==> src/rtl/edge_cnt_pkg.sv <==
// Shared constants, BCD types and the terminal-count decoder for the D0 edge BCD counter.
package edge_cnt_pkg;

  localparam int unsigned BCD_W   = 4;
  localparam logic [3:0]  BCD_MAX = 4'd9;
  localparam int unsigned FILT_W  = 4;

  typedef struct packed {
    logic [BCD_W-1:0] tens;
    logic [BCD_W-1:0] ones;
  } bcd2_t;

  // Decodes a 0..99 integer into two BCD digits; evaluated at elaboration only.
  function automatic bcd2_t to_bcd2(input int unsigned value);
    int unsigned tens;
    int unsigned ones;
    bcd2_t       result;
    tens        = (value / 10) % 10;
    ones        = value % 10;
    result.tens = tens[BCD_W-1:0];
    result.ones = ones[BCD_W-1:0];
    return result;
  endfunction

endpackage

==> src/rtl/d0_edge_bcd_counter_if.sv <==
// Control and display bundle of the D0 edge BCD counter; master drives stimulus, slave is the core.
interface d0_edge_bcd_counter_if;
  import edge_cnt_pkg::*;

  logic             d_in;
  logic             en;
  logic             clr;
  logic             edge_pulse;
  logic             wrap;
  logic [BCD_W-1:0] bcd_ones;
  logic [BCD_W-1:0] bcd_tens;

  modport master (
    output d_in,
    output en,
    output clr,
    input  edge_pulse,
    input  wrap,
    input  bcd_ones,
    input  bcd_tens
  );

  modport slave (
    input  d_in,
    input  en,
    input  clr,
    output edge_pulse,
    output wrap,
    output bcd_ones,
    output bcd_tens
  );

endinterface

==> src/rtl/sync_edge_detect.sv <==
// Two-flop synchroniser plus rising-edge detector for the asynchronous D0 level.
// With EDGE_FILTER_EN defined, a FILT_LEN-cycle stability filter sits between sync and detector.
module sync_edge_detect
  import edge_cnt_pkg::*;
#(
  parameter int unsigned FILT_LEN = 4
) (
  input  logic i_clk,
  input  logic i_rst_n,
  input  logic i_d,
  output logic o_edge
);

  if (FILT_LEN < 2 || FILT_LEN > 15) begin : g_bad_filt_len
    $error("FILT_LEN must be in 2..15");
  end

  logic r_s1;
  logic r_s2;
  logic r_prev;
  logic w_lvl;

  always_ff @(posedge i_clk or negedge i_rst_n) begin
    if (!i_rst_n) begin
      r_s1 <= 1'b0;
      r_s2 <= 1'b0;
    end else begin
      r_s1 <= i_d;
      r_s2 <= r_s1;
    end
  end

`ifdef EDGE_FILTER_EN
  localparam logic [FILT_W-1:0] FiltLast = FILT_W'(FILT_LEN - 1);

  logic [FILT_W-1:0] r_filt_cnt;
  logic [FILT_W-1:0] w_filt_cnt_d;
  logic              r_lvl;
  logic              w_lvl_d;

  // Any cycle where s2 agrees with lvl restarts the stability count.
  always_comb begin
    w_filt_cnt_d = '0;
    w_lvl_d      = r_lvl;
    if (r_s2 != r_lvl) begin
      if (r_filt_cnt == FiltLast) begin
        w_lvl_d = r_s2;
      end else begin
        w_filt_cnt_d = r_filt_cnt + 1'b1;
      end
    end
  end

  always_ff @(posedge i_clk or negedge i_rst_n) begin
    if (!i_rst_n) begin
      r_filt_cnt <= '0;
      r_lvl      <= 1'b0;
    end else begin
      r_filt_cnt <= w_filt_cnt_d;
      r_lvl      <= w_lvl_d;
    end
  end

  assign w_lvl = r_lvl;
`else
  assign w_lvl = r_s2;
`endif

  always_ff @(posedge i_clk or negedge i_rst_n) begin
    if (!i_rst_n) begin
      r_prev <= 1'b0;
    end else begin
      r_prev <= w_lvl;
    end
  end

  assign o_edge = w_lvl & ~r_prev;

endmodule

==> src/rtl/d0_edge_bcd_counter.sv <==
// Counts rising edges of the divided D0 blink level in a 2-digit BCD counter (00..MAX_COUNT).
// Macro EDGE_FILTER_EN enables the input glitch filter inside sync_edge_detect.
module d0_edge_bcd_counter
  import edge_cnt_pkg::*;
#(
  parameter int unsigned MAX_COUNT = 99,
  parameter int unsigned FILT_LEN  = 4
) (
  input logic                  i_clk,
  input logic                  i_rst_n,
  d0_edge_bcd_counter_if.slave if_bus
);

  if (MAX_COUNT < 1 || MAX_COUNT > 99) begin : g_bad_max_count
    $error("MAX_COUNT must be in 1..99");
  end

  localparam bcd2_t MaxBcd = to_bcd2(MAX_COUNT);

  logic             w_edge;
  logic             w_at_max;
  logic [BCD_W-1:0] r_ones;
  logic [BCD_W-1:0] r_tens;
  logic [BCD_W-1:0] w_ones_d;
  logic [BCD_W-1:0] w_tens_d;
  logic             r_edge_pulse;
  logic             r_wrap;
  logic             w_edge_pulse_d;
  logic             w_wrap_d;

  sync_edge_detect #(
    .FILT_LEN (FILT_LEN)
  ) u_sync_edge_detect (
    .i_clk   (i_clk),
    .i_rst_n (i_rst_n),
    .i_d     (if_bus.d_in),
    .o_edge  (w_edge)
  );

  assign w_at_max = (r_tens == MaxBcd.tens) && (r_ones == MaxBcd.ones);

  // Clear beats a coincident edge; the edge is dropped, not deferred.
  always_comb begin
    w_ones_d       = r_ones;
    w_tens_d       = r_tens;
    w_edge_pulse_d = 1'b0;
    w_wrap_d       = 1'b0;
    if (if_bus.clr) begin
      w_ones_d = '0;
      w_tens_d = '0;
    end else if (w_edge && if_bus.en) begin
      w_edge_pulse_d = 1'b1;
      if (w_at_max) begin
        w_ones_d = '0;
        w_tens_d = '0;
        w_wrap_d = 1'b1;
      end else if (r_ones == BCD_MAX) begin
        w_ones_d = '0;
        w_tens_d = (r_tens == BCD_MAX) ? '0 : r_tens + 1'b1;
      end else begin
        w_ones_d = r_ones + 1'b1;
      end
    end
  end

  always_ff @(posedge i_clk or negedge i_rst_n) begin
    if (!i_rst_n) begin
      r_ones       <= '0;
      r_tens       <= '0;
      r_edge_pulse <= 1'b0;
      r_wrap       <= 1'b0;
    end else begin
      r_ones       <= w_ones_d;
      r_tens       <= w_tens_d;
      r_edge_pulse <= w_edge_pulse_d;
      r_wrap       <= w_wrap_d;
    end
  end

  assign if_bus.edge_pulse = r_edge_pulse;
  assign if_bus.wrap       = r_wrap;
  assign if_bus.bcd_ones   = r_ones;
  assign if_bus.bcd_tens   = r_tens;

endmodule

==> src/flat_wrapper.sv <==
// flat-port wrapper written by rule: the top's interface ports become plain ports
module d0_edge_bcd_counter_flat import edge_cnt_pkg::*;
#(
  parameter int unsigned MAX_COUNT = 99,
  parameter int unsigned FILT_LEN  = 4
)
  (i_clk, i_rst_n, if_bus_d_in, if_bus_en, if_bus_clr, if_bus_edge_pulse, if_bus_wrap, if_bus_bcd_ones, if_bus_bcd_tens);
  d0_edge_bcd_counter_if if_bus_i ();
  input logic i_clk;
  input logic i_rst_n;
  input wire logic [$bits(if_bus_i.d_in)-1:0] if_bus_d_in;
  input wire logic [$bits(if_bus_i.en)-1:0] if_bus_en;
  input wire logic [$bits(if_bus_i.clr)-1:0] if_bus_clr;
  output wire logic [$bits(if_bus_i.edge_pulse)-1:0] if_bus_edge_pulse;
  output wire logic [$bits(if_bus_i.wrap)-1:0] if_bus_wrap;
  output wire logic [$bits(if_bus_i.bcd_ones)-1:0] if_bus_bcd_ones;
  output wire logic [$bits(if_bus_i.bcd_tens)-1:0] if_bus_bcd_tens;
  assign if_bus_i.d_in = if_bus_d_in;
  assign if_bus_i.en = if_bus_en;
  assign if_bus_i.clr = if_bus_clr;
  assign if_bus_edge_pulse = if_bus_i.edge_pulse;
  assign if_bus_wrap = if_bus_i.wrap;
  assign if_bus_bcd_ones = if_bus_i.bcd_ones;
  assign if_bus_bcd_tens = if_bus_i.bcd_tens;
  d0_edge_bcd_counter #(.MAX_COUNT(MAX_COUNT), .FILT_LEN(FILT_LEN)) u_core (.i_clk(i_clk), .i_rst_n(i_rst_n), .if_bus(if_bus_i));
endmodule
==> config.mk <==
export PLATFORM = asap7
export DESIGN_NAME = d0_edge_bcd_counter_flat
export DESIGN_NICKNAME = d
export VERILOG_FILES = /design/src/rtl/edge_cnt_pkg.sv /design/src/rtl/d0_edge_bcd_counter_if.sv /design/src/rtl/sync_edge_detect.sv /design/src/rtl/d0_edge_bcd_counter.sv /design/src/flat_wrapper.sv
export SDC_FILE = /design/constraint.sdc
export NUM_CORES = 1
export LEC_CHECK = 0
export ABC_AREA = 1
export BUFFER_PORTS_ARGS = -buffer_cell BUFx2_ASAP7_75t_R
export CAP_MARGIN = 20
export CORE_UTILIZATION = 46
export CORNER = TC
export DETAILED_ROUTE_END_ITERATION = 12
export MAX_ROUTING_LAYER = M5
export PLACE_DENSITY = 0.69
export SLEW_MARGIN = 0
export SYNTH_ARGS = -nofsm -noshare
export SYNTH_HDL_FRONTEND = slang
export SYNTH_HIERARCHICAL = 1
export SYNTH_MINIMUM_KEEP_SIZE = 0
export SYNTH_SLANG_ARGS = --single-unit
==> constraint.sdc <==
# times in ps, capacitances in fF
create_clock -name i_clk -period 470 [get_ports i_clk]
set_clock_uncertainty 5 [all_clocks]
set_input_delay 70.5 -clock i_clk [delete_from_list [all_inputs] [get_ports i_clk]]
set_output_delay 70.5 -clock i_clk [all_outputs]
set_load 1 [all_outputs]
==> results of run 1 <==
[registers in the layout, indices dropped and copies added (netlist names)]
signal	cells
u_core/if_bus.bcd_tens	4
u_core/u_sync_edge_detect/r_s2	1
u_core/if_bus.wrap	1
u_core/if_bus.edge_pulse	1
u_core/u_sync_edge_detect/r_s1	1
u_core/u_sync_edge_detect/r_prev	1
u_core/if_bus.bcd_ones	4
[worst max-delay path, cell delays in order (launching register included)]
cell and delay (ps):
DFFASRHQNx1_ASAP7_75t_R 83, INVx2_ASAP7_75t_R 26, BUFx2_ASAP7_75t_R 25
[final timing paths]
kind	endpoint	slack [ps]	cells past startpoint
setup reg to reg	u_core/if_bus.bcd_tens[0]$_DFFE_PN0P_	241	6
setup / recovery	if_bus_bcd_ones[0]	219	2
hold / removal	u_core/if_bus.bcd_tens[0]$_DFFE_PN0P_	22	1
hold reg to reg	u_core/u_sync_edge_detect/r_s2$_DFF_PN0_	41	1
min in group i_clk	u_core/u_sync_edge_detect/r_s1$_DFF_PN0_	23	1
max in group asynchronous	u_core/if_bus.bcd_ones[0]$_DFFE_PN0P_	420	1
[per-stage QoR]
stage                     utilization, %  instance area [µm²]  cells  hold slack, ps
after floorplan                        -                11.80     92           41.63
after global placement             57.08                13.63    140           41.75
after detailed placement           57.08                13.63    140           42.46
after CTS                          58.30                13.92    144           22.36
after global routing               58.30                13.92    144           19.90
final                              58.30                13.92    144           22.43
[power by group through the flow]
stage | clock network [W] | logic (W) | registers (W)
2_1_floorplan | 0 | 0.0000141 | 0.0000286
3_3_place_gp | 0 | 0.0000182 | 0.0000290
3_5_place_dp | 0 | 0.0000182 | 0.0000290
4_1_cts | 0.0000191 | 0.0000183 | 0.0000284
5_1_grt | 0.0000203 | 0.0000192 | 0.0000285
6_report | 0.0000187 | 0.0000181 | 0.0000283
[routing by layer]
layer	global-route usage (%)	part of all wire, %
M7	-	0
M6	-	0
M5	2.609	4.4
M4	1.020	6.9
M3	9.056	48
M2	9.930	39
[cell usage in the layout, fill, tap and decap left out]
cell type and n:
XOR2x2_ASAP7_75t_R 1, INVx2_ASAP7_75t_R 7, INVx4_ASAP7_75t_R 1, OA21x2_ASAP7_75t_R 1, DFFASRHQNx1_ASAP7_75t_R 13, AND3x1_ASAP7_75t_R 3, NAND2x2_ASAP7_75t_R 1, NAND2x1_ASAP7_75t_R 6
NOR2x1_ASAP7_75t_R 8, OAI22x1_ASAP7_75t_R 1, AND4x1_ASAP7_75t_R 1, OAI21x1_ASAP7_75t_R 8, AND2x2_ASAP7_75t_R 5, AO21x1_ASAP7_75t_R 3, NAND3x1_ASAP7_75t_R 2, BUFx2_ASAP7_75t_R 18
AOI21x1_ASAP7_75t_R 5, TIEHIx1_ASAP7_75t_R 13, NOR2x2_ASAP7_75t_R 4, INVx1_ASAP7_75t_R 7
[cells by family (layout without fill, tap and decap cells)]
kind of cell / Yosys count / after routing / synth area share [%]
other cells: 2 / 13 / 0.7732
flops: 13 / 13 / 43.56
simple gates: 30 / 30 / 27.19
xor+xnor: 1 / 1 / 1.418
buf+inv: 17 / 33 / 9.149
compound gates: 18 / 18 / 17.91
[area by class of cell]
cell class	count	area share, %
tie cells	13	4.084
inverters	15	5.759
multi-input cells	49	37.80
clock buffers	4	2.094
repair buffers	14	7.330
flip-flops and latches	13	35.39
well taps	36	7.539
==> flow_summary.ini, run 1 <==
[worst_setup_path]
worst_setup_path_start_kind = flip-flop
timing.critical_path.required_ps = 395
reg2reg_from = u_core/u_sync_edge_detect/r_s2$_DFF_PN0_
crit_path_start = u_core/if_bus.bcd_ones[0]$_DFFE_PN0P_
cp-end-kind = output port
setup.worst_path.class = reg2out
worstPathMaxFanout = 5
arrival_ps = 175

[die]
fp.coreArea_um2 = 23.88
count_of_pins_on_the_block_boundary = 15
die_w_um = 6.959
initial_core_utilization_pct = 47.37
die_area_um2 = 48.43
rows = 18
die_height_um = 6.959

[cts]
numClockSinks = 13
max-clock-path-buffers = 2
clk_latency_ps = 41
cts_made_buffers = 3
cts_setup_buffers = 0
post_cts_resized = 0
clk_root_buffer_cell = BUFx2_ASAP7_75t_R
htree_levels = 1
tritoncts = built
clk_pin_slew_worst_paths_ps = 23
cts.hold.buffers_added = 0

[final_layout]
final_layout_size_suffix_gt1_share_pct = 35.19
multi_input_comb_area_um2 = 5.263
insertedDiodeCount = 0
final_net_count = 114
area_growth_pct = 23.07
layout.filler_cells = 151
seqCellArea_um2 = 4.928

[sta]
setup_viol = 0
worst_pin_slew_ps = 72.00
worst_slew_margin_rel_pct = 77.50
fmax_mhz = 3991
final-hold-violation-count = 0
min_period_ps = 250.5
min_period_over_period_pct = 53.31
finalSetupTns_ps = 0
rsz0062_at_grt = no
final-max-slew-violation-count = 0
setup_ws_ps = 219.5

[logic_synthesis]
yosys_most_used_dff = DFFASRHQNx1_ASAP7_75t_R
yosysMostFrequentCell = DFFASRHQNx1_ASAP7_75t_R
synth_async_sr_flop_share_pct = 100.0
syn-cell-area_um2 = 11.31
synthDistinctLibCells = 21
synth_commonest_cells = DFFASRHQNx1_ASAP7_75t_R, NOR2x1_ASAP7_75t_R, OAI21x1_ASAP7_75t_R
ys_warn_count = 34
synthCells = 81
postSynthAreaPerCell_um2 = 0.1397
yosysSeqAreaShare_pct = 43.56
yosys-top-cells-area = DFFASRHQNx1_ASAP7_75t_R, OAI21x1_ASAP7_75t_R, NOR2x1_ASAP7_75t_R
yosys_register_bits = 13
yosys.area.top_type = DFFASRHQNx1_ASAP7_75t_R
synth_top_area_share_pct = 43.56

[pwr]
power.combinational.fraction_pct = 27.8
power_leakage_nw = 9.701
power_w = 0.00006519
pwr_dens_nw_per_um2 = 4682
power_switching_share_pct = 37.75
power.net_switching_w = 0.00002461
internal-power_w = 0.00004057
max-vdd-ir-drop_mv = 2.353
power_frac_seq_pct = 43.5
share_clk_of_total_power_pct = 28.7

[place]
dp.final_hpwl_um = 135.5
place_worst_setup_slack_ps = 240.6
port_buffer_cells = 14
finalWeightedCongestion = 0.5300

[routing]
totalWireLength_um = 159
drt-initial-drc-count = 25
remaining_drc_errors = 0
m4RoutedLength_um = 11
wl_m3_um = 77
wl_m2_um = 62
routed-via-count = 704
drt-pass1-iter-count = 3
antenna_violating_nets_post_route = 0
detail_route.wl_per_cell_um = 1.104
post_drt_via_cell_ratio = 4.889

[global_routing]
number_of_global_route_vias_before_repair = 725
grt_pass1_wl_um = 292
grtUsageTotal_pct = 6.007
globalRouteOverflowTotal = 0
grt_max_degree = 14

[run_status]
run_status = finished, final reports clean

[run]
drv_cap = 0

[hold_path]
hold_path_class = in2async
Note: power is estimated with default switching activity, not from simulation.
==> inputs of run 2 (changes only) <==
- clock period: 470 -> 250 ps (I/O delays scaled with it)
==> run 2 against run 1 <==
Routed wire length increased by 6.3%. Clock-buffer cell count unchanged. Worst hold slack got worse by 19 ps. Final area increased by 1.0%. Power increased by 90%. Via count increased by 2.6%.
==> flow_summary.ini, run 2 (same netlist as run 1, synthesis figures left out) <==
[cts]
clk_latency_ps = 42
clk_root_buffer_cell = BUFx2_ASAP7_75t_R
clk_pin_slew_worst_paths_ps = 25
cts_made_buffers = 3
htree_levels = 1
cts_setup_buffers = 0
numClockSinks = 13
tritoncts = built
max-clock-path-buffers = 2
post_cts_resized = 0
cts.hold.buffers_added = 2

[die]
die_area_um2 = 48.43
fp.coreArea_um2 = 23.88
die_height_um = 6.959
die_w_um = 6.959
initial_core_utilization_pct = 47.37
count_of_pins_on_the_block_boundary = 15
rows = 18

[worst_setup_path]
crit_path_cell_trace = NOR2x2, NAND2x2, NOR2x2, AOI21x1, NOR2x1, NOR2x1
worst-path-buf-inv = 0
crit_cells = 6
setup.worst_path.class = reg2reg
worst_setup_path_start_kind = flip-flop
timing.critical_path.required_ps = 270
reg2reg_slack_ps = 21
critical_path.max_stage_delay_ps = 72
r2r-end = u_core/if_bus.bcd_tens[0]$_DFFE_PN0P_
timing.critical_path.max_delay_family = simple AND/OR/NAND/NOR gates
crit_path_start = u_core/u_sync_edge_detect/r_s2$_DFF_PN0_
crit_slowest_cell = DFFASRHQNx1_ASAP7_75t_R
arrival_ps = 249
worstPathMaxFanout = 6
worstRegToRegCells = 6
crit_path_end = u_core/if_bus.bcd_tens[0]$_DFFE_PN0P_
cp-end-kind = flip-flop
reg2reg_from = u_core/u_sync_edge_detect/r_s2$_DFF_PN0_

[sta]
fmax_mhz = 4363
rsz0062_at_grt = no
worst_pin_slew_ps = 72.85
finalSetupTns_ps = 0
setup_viol = 0
worst_slew_margin_rel_pct = 77.23
final-hold-violation-count = 0
final-max-slew-violation-count = 0
min_period_ps = 229.2
min_period_over_period_pct = 91.68

[run_status]
run_status = finished, final reports clean

[pwr]
power_leakage_nw = 9.838
pwr_dens_nw_per_um2 = 8799
max-vdd-ir-drop_mv = 3.890

[place]
place.detailed.instances = 140
port_buffer_cells = 14
dp.final_hpwl_um = 140.7
finalWeightedCongestion = 0.5296

[routing]
m4RoutedLength_um = 6
post_drt_via_cell_ratio = 4.945
drt-initial-drc-count = 2
wl_m3_um = 82
remaining_drc_errors = 0
wl_m2_um = 71
routed-via-count = 722
antenna_violating_nets_post_route = 0
detail_route.wl_per_cell_um = 1.158
totalWireLength_um = 169
drt-pass1-iter-count = 2
maxUsedRoutingLayer = M5

[global_routing]
grt_max_degree = 14
grtUsageTotal_pct = 6.336
grt_pass1_wl_um = 301
globalRouteOverflowTotal = 0
number_of_global_route_vias_before_repair = 731

[run]
drv_cap = 0

[final_layout]
layout.filler_cells = 147
finish.cell_count_without_fillers = 146
final_net_count = 116
mostFrequentLayoutCells = BUFx2_ASAP7_75t_R, DFFASRHQNx1_ASAP7_75t_R, TIEHIx1_ASAP7_75t_R, NOR2x1_ASAP7_75t_R, OAI21x1_ASAP7_75t_R
insertedDiodeCount = 0
final_layout_size_suffix_gt1_share_pct = 36.36
finish.utilization_pct = 58.91
layout_commonest_cell = BUFx2_ASAP7_75t_R
area_growth_pct = 24.36

[hold_path]
hold_path_class = in2async
run 2: metal layers:
layer,GRT usage (%),vias up
M1,-,294
M2,10.01,395
M3,9.508,22
M4,1.105,11
M5,3.304,0
M6,-,0
M7,-,-
run 2: worst min-delay path by stage:
stage / start / endpoint
CTS: i_rst_n / u_core/if_bus.bcd_tens[0]$_DFFE_PN0P_
global placement: if_bus_d_in / u_core/u_sync_edge_detect/r_s1$_DFF_PN0_
floorplan: i_rst_n / u_core/if_bus.bcd_ones[0]$_DFFE_PN0P_
finish: i_rst_n / u_core/if_bus.bcd_tens[0]$_DFFE_PN0P_
global route: if_bus_d_in / u_core/u_sync_edge_detect/r_s1$_DFF_PN0_
detailed placement: if_bus_d_in / u_core/u_sync_edge_detect/r_s1$_DFF_PN0_
run 2: worst register-to-register path, stage by stage (launching register included):
cell and delay (ps):
DFFASRHQNx1_ASAP7_75t_R 72, NOR2x2_ASAP7_75t_R 22, NAND2x2_ASAP7_75t_R 24, NOR2x2_ASAP7_75t_R 16
AOI21x1_ASAP7_75t_R 40, NOR2x1_ASAP7_75t_R 22, NOR2x1_ASAP7_75t_R 12
run 2: report_power, final:
part / internal, W / switching [W] / total, W
Sequential: 0.0000460 / 0.00000730 / 0.0000533
Clock: 0.0000162 / 0.0000196 / 0.0000359
Combinational: 0.0000144 / 0.0000202 / 0.0000346
run 2: per-stage QoR:
step / hold slack (ps) / cell area, µm² / setup slack [ps] / power [W]
3_3_place_gp: 38.04 / 13.63 / 24.82 / 0.00008868
4_1_cts: 3.437 / 14.07 / 20.83 / 0.0001253
2_1_floorplan: 11.34 / 11.80 / 32.52 / 0.00008032
6_report: 3.877 / 14.07 / 20.80 / 0.0001238
5_1_grt: 3.607 / 14.07 / 13.49 / 0.0001288
3_5_place_dp: 38.13 / 13.63 / 20.84 / 0.00008882
run 2: area by class of cell:
type                            instances  area (µm²)  share of cell area, %
Tap cell                               36       1.050                  7.461
Multi-Input combinational cell         49       5.263                  37.41
Tie cell                               13      0.5686                  4.041
Sequential cell                        13       4.928                  35.03
Clock buffer                            4      0.2916                  2.073
Inverter                               15      0.8019                  5.699
Timing Repair Buffer                   16       1.166                  8.290
==> inputs of run 3 (changes only) <==
- PLACE_DENSITY: 0.69 -> 0.71
- clock period: 250 -> 205 ps (I/O delays scaled with it)
==> run 3 against run 2 <==
The run now ends with negative setup slack unresolved. Die area did not move. Core utilization is 5.9 points higher. Cell count rose by 11%. Via count up 11%. Setup slack worse by 25 ps. First-iteration DRC count rose to 7.5 times the previous value. Worst hold slack improved by 10 ps. Sequential share of layout area is 3.2 points lower. Sequential power is 15% higher. Register-to-register slack worse by 25 ps. Flip-flop and latch count unchanged. Final area rose by 9.9%. Highest routed layer unchanged.
==> flow_summary.ini, run 3 (same netlist as run 1, synthesis figures left out) <==
[die]
die_w_um = 6.959
count_of_pins_on_the_block_boundary = 15
die_height_um = 6.959
initial_core_utilization_pct = 47.37
die_area_um2 = 48.43
rows = 18
fp.coreArea_um2 = 23.88

[sta]
rsz0062_at_grt = yes
min_period_ps = 209.5
final-hold-violation-count = 0
worst_slew_margin_rel_pct = 82.72
fmax_mhz = 4773
worst_pin_slew_ps = 55.29
finalHoldWorstSlack_ps = 14.33
setup_ws_ps = -4.523
setup_viol = 4
final-max-slew-violation-count = 0
min_period_over_period_pct = 102.2

[pwr]
power_leakage_nw = 12.53
pwr_dens_nw_per_um2 = 10430
max-vdd-ir-drop_mv = 5.726

[final_layout]
area_growth_pct = 36.73
mostFrequentLayoutCells = BUFx2_ASAP7_75t_R, BUFx3_ASAP7_75t_R, DFFASRHQNx1_ASAP7_75t_R, TIEHIx1_ASAP7_75t_R
finish.utilization_pct = 64.77
final_layout_size_suffix_gt1_share_pct = 44.44
insertedDiodeCount = 0
layout_commonest_cell = BUFx2_ASAP7_75t_R
final_net_count = 132
layout.filler_cells = 141
postLayoutCellArea_um2 = 15.47

[worst_setup_path]
cpMostUsedCell = NOR2x2_ASAP7_75t_R
cp-end-kind = flip-flop
worstRegToRegCells = 6
crit_path_start = u_core/u_sync_edge_detect/r_s2$_DFF_PN0_
reg2reg_slack_ps = -5
r2r-end = u_core/if_bus.bcd_tens[2]$_DFFE_PN0P_
worst-path-buf-inv = 1
crit_slowest_cell = DFFASRHQNx1_ASAP7_75t_R
worst_setup_path_start_kind = flip-flop
arrival_ps = 228
setup.worst_path.class = reg2reg
timing.critical_path.required_ps = 224
crit_path_cell_trace = NOR2x2, NAND2x2, NOR2x2, AOI21x1, BUFx3, OAI21x1
critical_path.max_stage_delay_ps = 73
timing.critical_path.max_delay_family = flip-flops
worstPathMaxFanout = 4
reg2reg_from = u_core/u_sync_edge_detect/r_s2$_DFF_PN0_

[cts]
tritoncts = built
clk_pin_slew_worst_paths_ps = 23
numClockSinks = 13
clk_root_buffer_cell = BUFx2_ASAP7_75t_R
htree_levels = 1
cts_made_buffers = 3
clk_latency_ps = 41
max-clock-path-buffers = 2

[routing]
routed-via-count = 804
detail_route.wl_per_cell_um = 1.259
drt-initial-drc-count = 15
m4RoutedLength_um = 13
drt-pass1-iter-count = 2
totalWireLength_um = 204
antenna_violating_nets_post_route = 0
remaining_drc_errors = 0
wl_m3_um = 110
post_drt_via_cell_ratio = 4.963
wl_m2_um = 70

[global_routing]
number_of_global_route_vias_before_repair = 834
grt_max_degree = 14
globalRouteOverflowTotal = 0
grt_pass1_wl_um = 349
grtUsageTotal_pct = 7.375

[run_status]
failed_checks = negative setup slack
run_status = complete, but fails checks

[place]
port_buffer_cells = 14
finalWeightedCongestion = 0.5552
dp_area_um2 = 14.24
dp.final_hpwl_um = 156.2

[hold_path]
hold_path_class = in2async

[run]
drv_cap = 0
[run 3: cell types whose count changed in the layout (fill, tap and decap cells not counted), sizes merged]
cell	delta
BUF	+16
[run 3: worst min-delay path: cells and delay by family]
family | cells | cell delay, ps
buf+inv | 3 | 65
[run 3: report_power, final]
group | switching, W | internal, W | leakage (nW) | total [W]
combinational | 0.0000314 | 0.0000255 | 10.3 | 0.0000569
sequential | 0.00000520 | 0.0000561 | 1.98 | 0.0000613
clock | 0.0000234 | 0.0000198 | 0.273 | 0.0000431
[run 3: timing repair]
action,CTS,global route
setup buffers,4,3
hold buffers,4,0
setup endpoints to repair,9,9
pin swaps,2,2
hold endpoints to repair,14,0
gates resized for setup,0,2
[run 3: worst max-delay path by stage]
stage	endpoint	cells after the start	slack, ps
global placement	u_core/if_bus.bcd_tens[3]$_DFFE_PN0P_	6	-0.3
detailed placement	u_core/if_bus.bcd_tens[2]$_DFFE_PN0P_	6	-8
global route	u_core/if_bus.bcd_tens[2]$_DFFE_PN0P_	6	-12
finish	u_core/if_bus.bcd_tens[2]$_DFFE_PN0P_	6	-5
floorplan	u_core/if_bus.bcd_tens[0]$_DFFE_PN0P_	6	-11
CTS	u_core/if_bus.bcd_tens[2]$_DFFE_PN0P_	6	-4
[run 3: layout make-up]
| cell class | instances | area (µm²) | share of cell area, % |
|---|---|---|---|
| Clock buffer | 4 | 0.2916 | 1.885 |
| Inverter | 15 | 0.8165 | 5.278 |
| Multi-Input combinational cell | 49 | 5.263 | 34.02 |
| Sequential cell | 13 | 4.928 | 31.86 |
| Tap cell | 36 | 1.050 | 6.786 |
| Tie cell | 13 | 0.5686 | 3.676 |
| Timing Repair Buffer | 32 | 2.552 | 16.49 |
[run 3: per-layer routing]
metal,track usage (%),up-vias,part of all wire (%)
M2,11.44,422,34
M6,-,0,0
M7,-,-,0
M4,1.020,12,6.4
M3,11.97,44,54
M5,3.130,0,4.4
M1,-,326,-
[run 3: stage by stage]
stage | setup slack, ps | instances | power [W] | TNS (ps)
2_1_floorplan | -11.02 | 92 | 0.00009791 | -25.55
3_3_place_gp | -0.2809 | 147 | 0.0001101 | -0.2809
3_5_place_dp | -7.885 | 147 | 0.0001103 | -20.45
4_1_cts | -4.481 | 159 | 0.0001592 | -9.780
5_1_grt | -11.72 | 162 | 0.0001677 | -54.93
6_report | -4.523 | 162 | 0.0001613 | -12.65
